### src/rtl/lemmings_pkg.sv
// Shared definitions for the Lemmings walker controllers: the state
// encoding and small helpers on it.
package lemmings_pkg;

    typedef logic [2:0] state_t;

    localparam state_t WALK_L = 3'd0;
    localparam state_t WALK_R = 3'd1;
    localparam state_t FALL_L = 3'd2;
    localparam state_t FALL_R = 3'd3;
    localparam state_t DIG_L  = 3'd4;
    localparam state_t DIG_R  = 3'd5;
    localparam state_t SPLAT  = 3'd6;

    // True for both falling states, whichever direction is remembered.
    function automatic logic is_fall(input state_t s);
        return (s == FALL_L) || (s == FALL_R);
    endfunction

endpackage

### src/rtl/lemmings_fall_counter.sv
// Saturating fall-duration counter. It holds the number of cycles the
// lemming has been falling, counting the current one, and flags when that
// exceeds the survivable limit. It never wraps, so arbitrarily long falls
// keep the flag raised.
module lemmings_fall_counter #(
    parameter int SPLAT_CYCLES = 20,
    parameter int CNT_W        = $clog2(SPLAT_CYCLES + 2)
) (
    input  logic clk,
    input  logic rst,
    input  logic load,   // entering a fall: this is the first falling cycle
    input  logic inc,    // still falling on the next cycle
    output logic over    // fall has lasted longer than SPLAT_CYCLES
);

    localparam logic [CNT_W-1:0] LIMIT   = CNT_W'(SPLAT_CYCLES);
    localparam logic [CNT_W-1:0] SAT_MAX = CNT_W'(SPLAT_CYCLES + 1);
    localparam logic [CNT_W-1:0] ONE     = CNT_W'(1);

    logic [CNT_W-1:0] cnt;

    // Load on fall entry, count while falling (saturating), clear otherwise.
    always_ff @(posedge clk or posedge rst) begin
        if (rst) begin
            cnt <= '0;
        end else if (load) begin
            cnt <= ONE;
        end else if (inc) begin
            if (cnt < SAT_MAX) begin
                cnt <= cnt + ONE;
            end
        end else begin
            cnt <= '0;
        end
    end

    assign over = (cnt > LIMIT);

endmodule

### src/rtl/lemmings_dig_splat.sv
// Lemmings walker with digging, fall-duration tracking and a terminal
// SPLAT state. All outputs are decoded from the state register only.
// state_dbg mirrors the state register so checkers can observe the FSM.
module lemmings_dig_splat
    import lemmings_pkg::*;
#(
    parameter int SPLAT_CYCLES = 20,
    parameter bit DIG_EN       = 1'b1,
    parameter int CNT_W        = $clog2(SPLAT_CYCLES + 2)
) (
    input  logic   clk,
    input  logic   rst,
    input  logic   bump_left,
    input  logic   bump_right,
    input  logic   ground,
    input  logic   dig,
    output logic   walk_left,
    output logic   walk_right,
    output logic   aaah,
    output logic   digging,
    output logic   splat,
    output state_t state_dbg
);

    state_t state;
    state_t state_n;
    logic   cnt_load;
    logic   cnt_inc;
    logic   fall_over;

    lemmings_fall_counter #(
        .SPLAT_CYCLES (SPLAT_CYCLES),
        .CNT_W        (CNT_W)
    ) u_fall_counter (
        .clk  (clk),
        .rst  (rst),
        .load (cnt_load),
        .inc  (cnt_inc),
        .over (fall_over)
    );

    // State register; reset lands the lemming walking left.
    always_ff @(posedge clk or posedge rst) begin
        if (rst) begin
            state <= WALK_L;
        end else begin
            state <= state_n;
        end
    end

    // Next state: falling beats digging, digging beats bumps; falls keep
    // the direction they started with.
    always_comb begin
        state_n = state;
        case (state)
            WALK_L: begin
                if (!ground)               state_n = FALL_L;
                else if (dig && DIG_EN)    state_n = DIG_L;
                else if (bump_left)        state_n = WALK_R;
            end
            WALK_R: begin
                if (!ground)               state_n = FALL_R;
                else if (dig && DIG_EN)    state_n = DIG_R;
                else if (bump_right)       state_n = WALK_L;
            end
            DIG_L: begin
                if (!ground)               state_n = FALL_L;
            end
            DIG_R: begin
                if (!ground)               state_n = FALL_R;
            end
            FALL_L: begin
                if (ground)                state_n = fall_over ? SPLAT : WALK_L;
            end
            FALL_R: begin
                if (ground)                state_n = fall_over ? SPLAT : WALK_R;
            end
            SPLAT: begin
                state_n = SPLAT;
            end
            default: begin
                state_n = WALK_L;
            end
        endcase
    end

    // Counter control: load on entry into a fall, count while it continues.
    always_comb begin
        cnt_load = !is_fall(state) && is_fall(state_n);
        cnt_inc  = is_fall(state) && !ground;
    end

    assign walk_left  = (state == WALK_L);
    assign walk_right = (state == WALK_R);
    assign aaah       = is_fall(state);
    assign digging    = (state == DIG_L) || (state == DIG_R);
    assign splat      = (state == SPLAT);
    assign state_dbg  = state;

endmodule

### config.mk
export PLATFORM = ihp-sg13g2
export DESIGN_NAME = lemmings_dig_splat
export DESIGN_NICKNAME = d
export VERILOG_FILES = /design/src/rtl/lemmings_pkg.sv /design/src/rtl/lemmings_fall_counter.sv /design/src/rtl/lemmings_dig_splat.sv
export SDC_FILE = /design/constraint.sdc
export NUM_CORES = 1
export LEC_CHECK = 0
export ABC_AREA = 1
export ABC_CLOCK_PERIOD_IN_PS = 950
export BUFFER_PORTS_ARGS = -buffer_cell sg13g2_buf_2
export CORE_AREA = 25 25 88 91
export CTS_BUF_LIST = sg13g2_buf_2 sg13g2_buf_4 sg13g2_buf_8
export DETAILED_ROUTE_END_ITERATION = 8
export DIE_AREA = 0 0 113 116
export GPL_ROUTABILITY_DRIVEN = 0
export PLACE_DENSITY = 0.46
export SLEW_MARGIN = 15
export SYNTH_ARGS = -nofsm -noshare
export SYNTH_HDL_FRONTEND = slang
export SYNTH_SLANG_ARGS = --single-unit
export TNS_END_PERCENT = 20
### constraint.sdc
create_clock -name clk -period 0.95 [get_ports clk]
set_clock_uncertainty 0.15 [all_clocks]
set_input_delay 0.1425 -clock clk [delete_from_list [all_inputs] [get_ports clk]]
set_output_delay 0.1425 -clock clk [all_outputs]
set_load 0.02 [all_outputs]
==> results of run 1 <==
[final cells by class]
cell class	instances	area share, %
repair buffers	33	26.4
flip-flops and latches	8	30.3
inverters	11	5.26
multi-input cells	52	35.3
clock buffers	4	2.77
[per-layer routing]
layer	share of wire (%)	wire length, um	global-route usage (%)	vias up
Metal1	-	-	-	314
Metal5	0	0	0	-
Metal3	36	767	3.02	12
Metal4	4.2	89	0	0
Metal2	59	1250	6.79	270
[Yosys cell counts]
cell type	instances	area, sq um
nand4_1	6	65.3
and3_1	2	25.4
a21oi_1	2	18.1
dfrbpq_1	8	392
nor3_1	4	36.3
nand3_1	7	63.5
inv_1	10	54.4
nor2_1	8	58.1
buf_1	1	7.26
o21ai_1	1	9.07
nand2_1	19	138
inv_4	1	10.9
nand2b_1	2	18.1
nor3_2	1	16.3
[stage by stage]
stage	TNS [ns]	setup slack (ns)
2_1_floorplan	-0.169	-0.0446
3_3_place_gp	0	0.00327
3_5_place_dp	-0.00117	-0.00117
4_1_cts	-0.144	-0.0329
5_1_grt	-0.906	-0.118
6_report	-0.172	-0.0670
[final timing paths]
check                      slack, ns                  start                     to  cells after the start
min reg2reg                     0.16  u_fall_counter.cnt[3]  u_fall_counter.cnt[3]                      2
max reg2reg                    -0.04           state_dbg[2]           state_dbg[2]                      6
min in group asynchronous       0.23                    rst  u_fall_counter.cnt[4]                      2
max                            -0.07           state_dbg[2]                  splat                      4
max in group asynchronous       0.39                    rst           state_dbg[2]                      2
min                             0.08                 ground  u_fall_counter.cnt[0]                      4
[power by group through the flow]
stage	clock network (W)	registers (W)	logic [W]
after floorplan	0	0.000694	0.000256
after global placement	0	0.000629	0.000586
after detailed placement	0	0.000633	0.000583
after CTS	0.000169	0.000636	0.000757
after global routing	0.000185	0.000645	0.000836
final	0.000161	0.000638	0.000770
[kinds of logic after synthesis]
group	synth area share, %
compound gates	2.98
buf+inv	7.95
flops	42.9
simple gates	46.1
[state kept, by name, summed over array words and instances, names as in the netlist]
signal              flops
u_fall_counter.cnt      5
state_dbg               3
[repair_timing]
action / in CTS / in global routing
gates resized for setup: 10 / 6
setup buffers: 7 / 0
pin swaps: 3 / 4
setup endpoints to repair: 5 / 14
[worst register-to-register path, stage by stage (launching register included)]
cell and delay, ns:
dfrbpq_2 0.20, buf_8 0.08, buf_2 0.07, nor2_2 0.09, buf_1 0.11, nand4_1 0.12
nand2_1 0.06
==> impl_metrics.csv, run 1 <==
group,metric,value,unit
cells_and_area,final_cell_mix,"18 x buf_2, 16 x nand2_1, 14 x buf_1",
synthesis,synth-seq-cells,8,
route,viasPerCell,5.52,
die,rows,17,
clock_network,htreeDepth,1,
clock_network,cts_buffer_depth,2,
power,clkPwrFrac,10.2,%
clock_network,clock-sinks,8,
cells_and_area,fillers,284,
synthesis,syn_area,913,sq um
power,p_seq_share,40.7,%
timing,finalSetupViolations,9,
timing,worst_pin_slew,0.230,ns
global_route,grt_pass1_vias,625,
worst_setup_path,end_kind,"output pin",
timing,timing.hold.ws,0.0769,ns
die,ios,14,
cells_and_area,multi_input_area,463,sq um
cells_and_area,drive_gt1_share,31.5,%
route,wl_per_cell,19.5,um
timing,fin_crit_sh,107,%
die,die_width,113,um
global_route,grt_overflow,0,
placement,dp_cells,98,
worst_setup_path,crit_slowest_cell,"dfrbpq_2",
synthesis,yosysSeqAreaShare,42.9,%
cells_and_area,stdcell_area,1310,sq um
cells_and_area,utilization,32.7,%
timing,rsz0062_at_grt,"yes",
power,max-vdd-ir-drop,8580,uV
clock_network,cts_made_buffers,3,
clock_network,root_buffer,"buf_2",
route,dr.pass1.iters,4,
worst_setup_path,cpMostUsedCell,"buf_8",
cells_and_area,final_cells,108,
status,violations,"negative setup slack",
power,power,0.00157,W
route,drc,0,
route,dr_total_vias,596,
worst_setup_path,worstSetupStartpointType,"register",
cells_and_area,area_growth,43.7,%
placement,dp_hpwl,1610,um
timing,finalCriticalPeriod,1.02,ns
worst_setup_path,worstPathRequired,0.66,ns
power,internal_power,0.00105,W
status,status,"complete, but fails checks",
power,leakage,173,nW
power,switching_share,33.2,%
cells_and_area,antenna_cells,0,
synthesis,synth.distinct_cells,14,
cells_and_area,final_common_cell,"buf_2",
synthesis,yosys_warnings,1,
worst_setup_path,crit_type,"reg2out",
route,ant_nets,0,
synthesis,synth.net_count,78,
worst_hold_path,hp-class,"in2reg",
worst_setup_path,critPathMaxFanout,7,
power,powerDensity,1200,nW/um^2
global_route,grt_pass1_wl,3350,um
worst_setup_path,path_cells,"buf_8 -> nand3_1 -> inv_2 -> buf_8",
die,taps,0,
route,drt-total-wl,2110,um
cells_and_area,regArea,397,sq um
clock_network,clock_latency,0.16,ns
clock_network,tritoncts,"done",
power,comb_power_share,49.1,%
global_route,grt_usage,2.36,%
global_route,antenna_found_initial,0,
timing,finalHoldViolCount,0,
clock_network,postCtsHoldBufs,0,
synthesis,synth_cells,72,
worst_setup_path,cp_top_family,"buffers and inverters",
timing,worst_slack,-0.0670,ns
placement,portBuffers,13,
worst_setup_path,critPathArrivalTime,0.72,ns
route,first_iter_violations,50,
die,core,4010,sq um
timing,maxSlewHeadroom,90.8,%
die,initial_core_util,22.8,%
die,die_height,116,um
worst_setup_path,slowest_delay,0.21,ns
timing,max_freq,983,MHz
timing,finalMaxSlewViolations,0,
global_route,grt_max_degree,9,
timing,drv_fanout,0,
clock_network,cts.clk_slew.worst_paths,0.05,ns
power,p_switching,0.000522,W
die,die_area,13100,sq um
worst_setup_path,worstPathBufferInverterCount,3,
synthesis,syn_area_per_cell,12.7,sq um
run,max-cap-violations,0,
cells_and_area,final_nets,115,
placement,postPlaceCellArea,1140,sq um
Note: power is estimated with default switching activity, not from simulation.
==> run 2: changes to the inputs <==
--- a/config.mk
+++ b/config.mk
@@ -9,7 +9,6 @@
 export ABC_CLOCK_PERIOD_IN_PS = 950
 export BUFFER_PORTS_ARGS = -buffer_cell sg13g2_buf_2
 export CORE_AREA = 25 25 88 91
-export CTS_BUF_LIST = sg13g2_buf_2 sg13g2_buf_4 sg13g2_buf_8
 export DETAILED_ROUTE_END_ITERATION = 8
 export DIE_AREA = 0 0 113 116
 export GPL_ROUTABILITY_DRIVEN = 0
==> run 2 against run 1 <==
  * The flow still finishes with violations (negative setup slack)
  * Critical path depth unchanged
  * First-iteration DRC count unchanged
  * Wire length hardly changed
  * Count of clock-buffer cells in the layout did not move
  * Hold slack unchanged
  * Sequential power barely moved
  * Register-to-register slack hardly changed
  * Utilization about the same
==> impl_metrics.csv, run 2 (synthesis gave the netlist of run 1 again) <==
group,metric,value,unit
status,status,"complete, but fails checks",
status,violations,"negative setup slack",
worst_setup_path,reg2reg_slack,-0.04,ns
die,die_height,116,um
timing,rsz0062_at_grt,"yes",
die,die_width,113,um
timing,finalHoldViolCount,0,
worst_hold_path,hp-class,"in2reg",
worst_setup_path,cp_top_family,"buffers and inverters",
die,ios,14,
power,leakage,174,nW
clock_network,postCtsHoldBufs,0,
route,metal3_length,767,um
cells_and_area,drive_gt1_share,30.6,%
global_route,grt_overflow,0,
worst_setup_path,reg2regPathDepth,6,
worst_setup_path,path_cells,"buf_8 -> nand3_1 -> inv_2 -> buf_8",
global_route,grt_max_degree,9,
timing,finalMaxSlewViolations,0,
cells_and_area,area_growth,43.5,%
die,initial_core_util,22.8,%
worst_hold_path,holdPathEnd,"u_fall_counter.cnt[0]",
worst_hold_path,hp-start,"ground",
die,rows,17,
power,max-vdd-ir-drop,8580,uV
route,dr.pass1.iters,4,
clock_network,htreeDepth,1,
global_route,grt_usage,2.36,%
clock_network,cts_buffer_depth,2,
power,powerDensity,1190,nW/um^2
worst_setup_path,crit_slowest_cell,"dfrbpq_2",
timing,drv_fanout,0,
clock_network,clock-sinks,8,
route,viasPerCell,5.52,
worst_setup_path,worstPathRequired,0.66,ns
worst_setup_path,end_kind,"output pin",
worst_setup_path,slowest_delay,0.21,ns
route,route.metal4.wl,89,um
timing,worst_slack,-0.0670,ns
timing,maxSlewHeadroom,90.8,%
worst_setup_path,worstSetupStartpointType,"register",
die,taps,0,
cells_and_area,final_common_cell,"buf_2",
route,dr_total_vias,596,
timing,finalSetupViolations,9,
cells_and_area,utilization,32.7,%
global_route,grt_pass1_wl,3350,um
route,wl_per_cell,19.5,um
run,max-cap-violations,0,
worst_setup_path,critPathArrivalTime,0.72,ns
cells_and_area,antenna_cells,0,
route,ant_nets,0,
worst_setup_path,critPathMaxFanout,7,
placement,dp_hpwl,1610,um
die,die_area,13100,sq um
timing,max_freq,983,MHz
route,drt-total-wl,2110,um
placement,dp_cells,98,
clock_network,clock_latency,0.16,ns
die,core,4010,sq um
worst_setup_path,crit_type,"reg2out",
worst_setup_path,worstPathBufferInverterCount,3,
clock_network,cts.clk_slew.worst_paths,0.05,ns
clock_network,root_buffer,"buf_2",
cells_and_area,fillers,283,
route,first_iter_violations,50,
global_route,antenna_found_initial,0,
clock_network,tritoncts,"done",
route,wl_metal2,1250,um
timing,timing.hold.ws,0.0769,ns
cells_and_area,final_cell_mix,"17 x buf_2, 16 x nand2_1, 15 x buf_1",
worst_setup_path,crit-reg2reg-launch,"state_dbg[2]",
timing,worst_pin_slew,0.230,ns
worst_setup_path,cpMostUsedCell,"buf_8",
placement,post-place-ws,-0.00117,ns
cells_and_area,largest_reg_flops,5,
placement,portBuffers,13,
worst_setup_path,r2r_end,"state_dbg[2]",
worst_hold_path,worstHoldPathCells,4,
clock_network,cts_made_buffers,3,
route,drc,0,
timing,fin_crit_sh,107,%
global_route,grt_pass1_vias,625,
cells_and_area,final_cells,108,
cells_and_area,final_nets,115,
timing,finalCriticalPeriod,1.02,ns
cells_and_area,largest-register,"u_fall_counter.cnt",
run 2: worst min-delay path: stages:
cell	delay, ns
buf_2	0.06
nor3_2	0.05
nand4_1	0.05
nand2_1	0.05
run 2: how the worst max path moves through the flow:
stage | startpoint | to | cells after the start
after floorplan | state_dbg[1] | u_fall_counter.cnt[0] | 6
after global placement | ground | u_fall_counter.cnt[3] | 7
after detailed placement | ground | u_fall_counter.cnt[3] | 7
after CTS | state_dbg[1] | splat | 4
after global routing | state_dbg[1] | splat | 4
final | state_dbg[2] | splat | 4
run 2: timing repair:
item / in CTS / in global routing
setup buffers: 7 / 0
cloned: 0 / 0
gates resized for setup: 10 / 6
pin swaps: 3 / 4
endpoints found under the setup margin: 5 / 14
run 2: layout make-up:
cell class,instances,area (sq um),share of cell area [%]
Clock buffer,4,34.5,2.63
Sequential cell,8,397,30.3
Inverter,11,68.9,5.26
Timing Repair Buffer,33,347,26.5
Multi-Input combinational cell,52,463,35.3
run 2: through the flow:
step / power [W] / area, sq um / TNS, ns
5_1_grt: 0.00166 / 1310 / -0.909
4_1_cts: 0.00155 / 1290 / -0.146
3_5_place_dp: 0.00122 / 1140 / -0.00117
3_3_place_gp: 0.00122 / 1140 / 0
6_report: 0.00156 / 1310 / -0.174
2_1_floorplan: 0.000950 / 916 / -0.169
run 2: report_power, final:
| part | internal, W | total [W] | switching (W) |
|---|---|---|---|
| Combinational | 0.000375 | 0.000770 | 0.000394 |
| Clock | 0.0000743 | 0.000152 | 0.0000774 |
| Sequential | 0.000589 | 0.000639 | 0.0000493 |
run 2: metal layers:
| metal | up-vias | global-route usage (%) | part of all wire (%) |
|---|---|---|---|
| Metal3 | 12 | 3.02 | 36 |
| Metal4 | 0 | 0 | 4.2 |
| Metal2 | 270 | 6.79 | 59 |
| Metal5 | - | 0 | 0 |
| Metal1 | 314 | - | - |
==> run 3: changes to the inputs <==
--- a/config.mk
+++ b/config.mk
@@ -6,13 +6,14 @@
 export NUM_CORES = 1
 export LEC_CHECK = 0
 export ABC_AREA = 1
-export ABC_CLOCK_PERIOD_IN_PS = 950
+export ABC_CLOCK_PERIOD_IN_PS = 1100
 export BUFFER_PORTS_ARGS = -buffer_cell sg13g2_buf_2
 export CORE_AREA = 25 25 88 91
+export CTS_BUF_LIST = sg13g2_buf_8
 export DETAILED_ROUTE_END_ITERATION = 8
 export DIE_AREA = 0 0 113 116
 export GPL_ROUTABILITY_DRIVEN = 0
-export PLACE_DENSITY = 0.46
+export PLACE_DENSITY = 0.45
 export SLEW_MARGIN = 15
 export SYNTH_ARGS = -nofsm -noshare
 export SYNTH_HDL_FRONTEND = slang
==> constraint.sdc (replaced) <==
create_clock -name clk -period 1.1 [get_ports clk]
set_clock_uncertainty 0.15 [all_clocks]
set_input_delay 0.165 -clock clk [delete_from_list [all_inputs] [get_ports clk]]
set_output_delay 0.165 -clock clk [all_outputs]
set_load 0.05 [all_outputs]
==> run 3 against run 2 <==
  * The run now ends clean
  * Wire length shrank 12%
  * Global-route usage shrank 0.23 points
  * Register-to-register slack gained 0.14 ns
  * Total power shrank 5.9%
==> impl_metrics.csv, run 3 (synthesis gave the netlist of run 1 again) <==
group,metric,value,unit
status,status,"completed",
global_route,metal2_usage,5.59,%
global_route,grt_pass1_wl,2890,um
power,switching_share,37.9,%
global_route,use_metal3,3.14,%
clock_network,root_buffer,"buf_8",
route,ant_nets,0,
cells_and_area,final_nets,103,
cells_and_area,largest-register,"u_fall_counter.cnt",
timing,maxSlewHeadroom,91.6,%
worst_setup_path,worstPathRequired,0.78,ns
cells_and_area,area_growth,30.8,%
timing,max_freq,968,MHz
route,drc,0,
worst_setup_path,r2r_end,"u_fall_counter.cnt[3]",
timing,fin_crit_sh,93.9,%
timing,drv_fanout,0,
power,internal_power,0.000911,W
route,dr_total_vias,500,
worst_hold_path,worstHoldPathCells,3,
power,leakage,179,nW
worst_setup_path,path_cells,"buf_2 -> nand3_1 -> inv_2 -> buf_8",
worst_setup_path,critPathArrivalTime,0.72,ns
clock_network,tritoncts,"done",
power,p_seq_share,38.7,%
worst_setup_path,end_kind,"output pin",
power,max-vdd-ir-drop,4830,uV
placement,dp_hpwl,1610,um
die,ios,14,
worst_setup_path,worstPathBufferInverterCount,3,
cells_and_area,final_common_cell,"nand2_1",
timing,finalSetupTns,0,ns
power,comb_power_share,42.5,%
timing,worst_pin_slew,0.210,ns
route,wl_per_cell,19.3,um
timing,finalHoldViolCount,0,
route,metal3_length,733,um
worst_setup_path,critPathMaxFanout,5,
worst_setup_path,crit-reg2reg-launch,"state_dbg[1]",
timing,finalCriticalPeriod,1.03,ns
cells_and_area,final_cell_mix,"19 x nand2_1, 15 x buf_2, 10 x inv_1",
die,die_height,116,um
global_route,grt_overflow,0,
die,die_width,113,um
route,wl_metal2,1090,um
worst_setup_path,reg2reg_slack,0.10,ns
clock_network,clock-sinks,8,
power,power,0.00147,W
worst_setup_path,worstSetupStartpointType,"register",
worst_setup_path,reg2regPathDepth,7,
worst_setup_path,crit_slowest_cell,"dfrbpq_2",
cells_and_area,antenna_cells,0,
global_route,gr-usage-metal4,0,%
power,clkPwrFrac,18.8,%
worst_hold_path,hp-start,"ground",
clock_network,cts_buffer_depth,2,
timing,finalMaxSlewViolations,0,
die,core,4010,sq um
die,taps,0,
timing,finalSetupViolations,0,
global_route,grt_max_degree,9,
placement,portBuffers,13,
die,rows,17,
timing,rsz0062_at_grt,"no",
worst_setup_path,crit_type,"reg2out",
global_route,antenna_found_initial,0,
die,die_area,13100,sq um
run,max-cap-violations,0,
worst_setup_path,cp_top_family,"buffers and inverters",
cells_and_area,largest_reg_flops,5,
route,dr.pass1.iters,4,
global_route,grt_usage,2.12,%
clock_network,clock_latency,0.12,ns
worst_setup_path,slowest_delay,0.21,ns
route,viasPerCell,5.21,
clock_network,cts_made_buffers,3,
clock_network,cts.clk_slew.worst_paths,0.02,ns
route,first_iter_violations,42,
worst_hold_path,hp-class,"in2reg",
power,p_switching,0.000556,W
clock_network,htreeDepth,1,
cells_and_area,drive_gt1_share,27.1,%
route,drt-total-wl,1850,um
worst_hold_path,holdPathEnd,"state_dbg[2]",
global_route,grt_pass1_vias,486,
global_route,grt_most_used_layer,"Metal2",
die,initial_core_util,22.8,%
route,route.metal4.wl,31,um
power,powerDensity,1230,nW/um^2
run 3: cell count changes in the layout (fill, tap and decap cells not counted):
cell      previous run  this run
buf_1               15         5
nand2_1             16        19
nand2_2              3         0
buf_2               17        15
inv_1                8        10
buf_8                5         4
dfrbpq_1             5         6
dfrbpq_2             3         2
inv_2                2         1
nor3_1               4         3
nor3_2               1         2
run 3: worst reg2reg max path, stage delays in order (launching register included):
cell and delay (ns):
dfrbpq_2 0.21, inv_4 0.05, nor3_2 0.12, buf_2 0.14, nand2_1 0.06, nor2_1 0.06, nand2_1 0.06, nand2_1 0.03
run 3: worst max-delay path by stage:
stage	from	to	slack (ns)	depth (start not counted)
after global routing	state_dbg[1]	splat	0.01	4
final	state_dbg[1]	splat	0.07	4
after global placement	ground	u_fall_counter.cnt[1]	0.08	6
after detailed placement	ground	u_fall_counter.cnt[3]	0.05	7
after CTS	state_dbg[1]	splat	0.01	4
after floorplan	state_dbg[2]	walk_left	-0.12	1
run 3: final cells by class:
| cell class | instances | area (sq um) |
|---|---|---|
| Clock buffer | 3 | 70.8 |
| Clock inverter | 1 | 5.44 |
| Fill cell | 289 | 2820 |
| Inverter | 11 | 67.1 |
| Multi-Input combinational cell | 52 | 459 |
| Sequential cell | 8 | 396 |
| Timing Repair Buffer | 21 | 196 |
run 3: timing repair:
action                     4_1_cts  5_1_grt
setup buffers                    0        1
gates resized for setup          3        4
hold buffers                     0        0
setup endpoints to repair        2        5
hold endpoints to repair         0        0
run 3: through the flow:
| stage | util (%) | setup WS [ns] | area [sq um] | cells | hold WS (ns) |
|---|---|---|---|---|---|
| after CTS | 29.2 | 0.0150 | 1170 | 95 | 0.114 |
| after detailed placement | 27.1 | 0.0466 | 1090 | 91 | 0.157 |
| after global placement | 27.1 | 0.0763 | 1090 | 91 | 0.146 |
| after floorplan | - | -0.122 | 925 | 72 | 0.121 |
| final | 29.8 | 0.0674 | 1190 | 96 | 0.118 |
| after global routing | 29.8 | 0.0100 | 1190 | 96 | 0.124 |
run 3: layer usage:
metal	vias up	share of wire, %
Metal5	-	0
Metal4	0	1.7
Metal3	6	40
Metal2	202	59
Metal1	292	-
run 3: power groups by stage:
stage | Sequential (W) | Combinational (W) | Clock (W)
after floorplan | 0.000655 | 0.000317 | 0
after global placement | 0.000569 | 0.000599 | 0
after detailed placement | 0.000570 | 0.000601 | 0
after CTS | 0.000568 | 0.000614 | 0.000280
after global routing | 0.000581 | 0.000674 | 0.000291
final | 0.000567 | 0.000624 | 0.000276
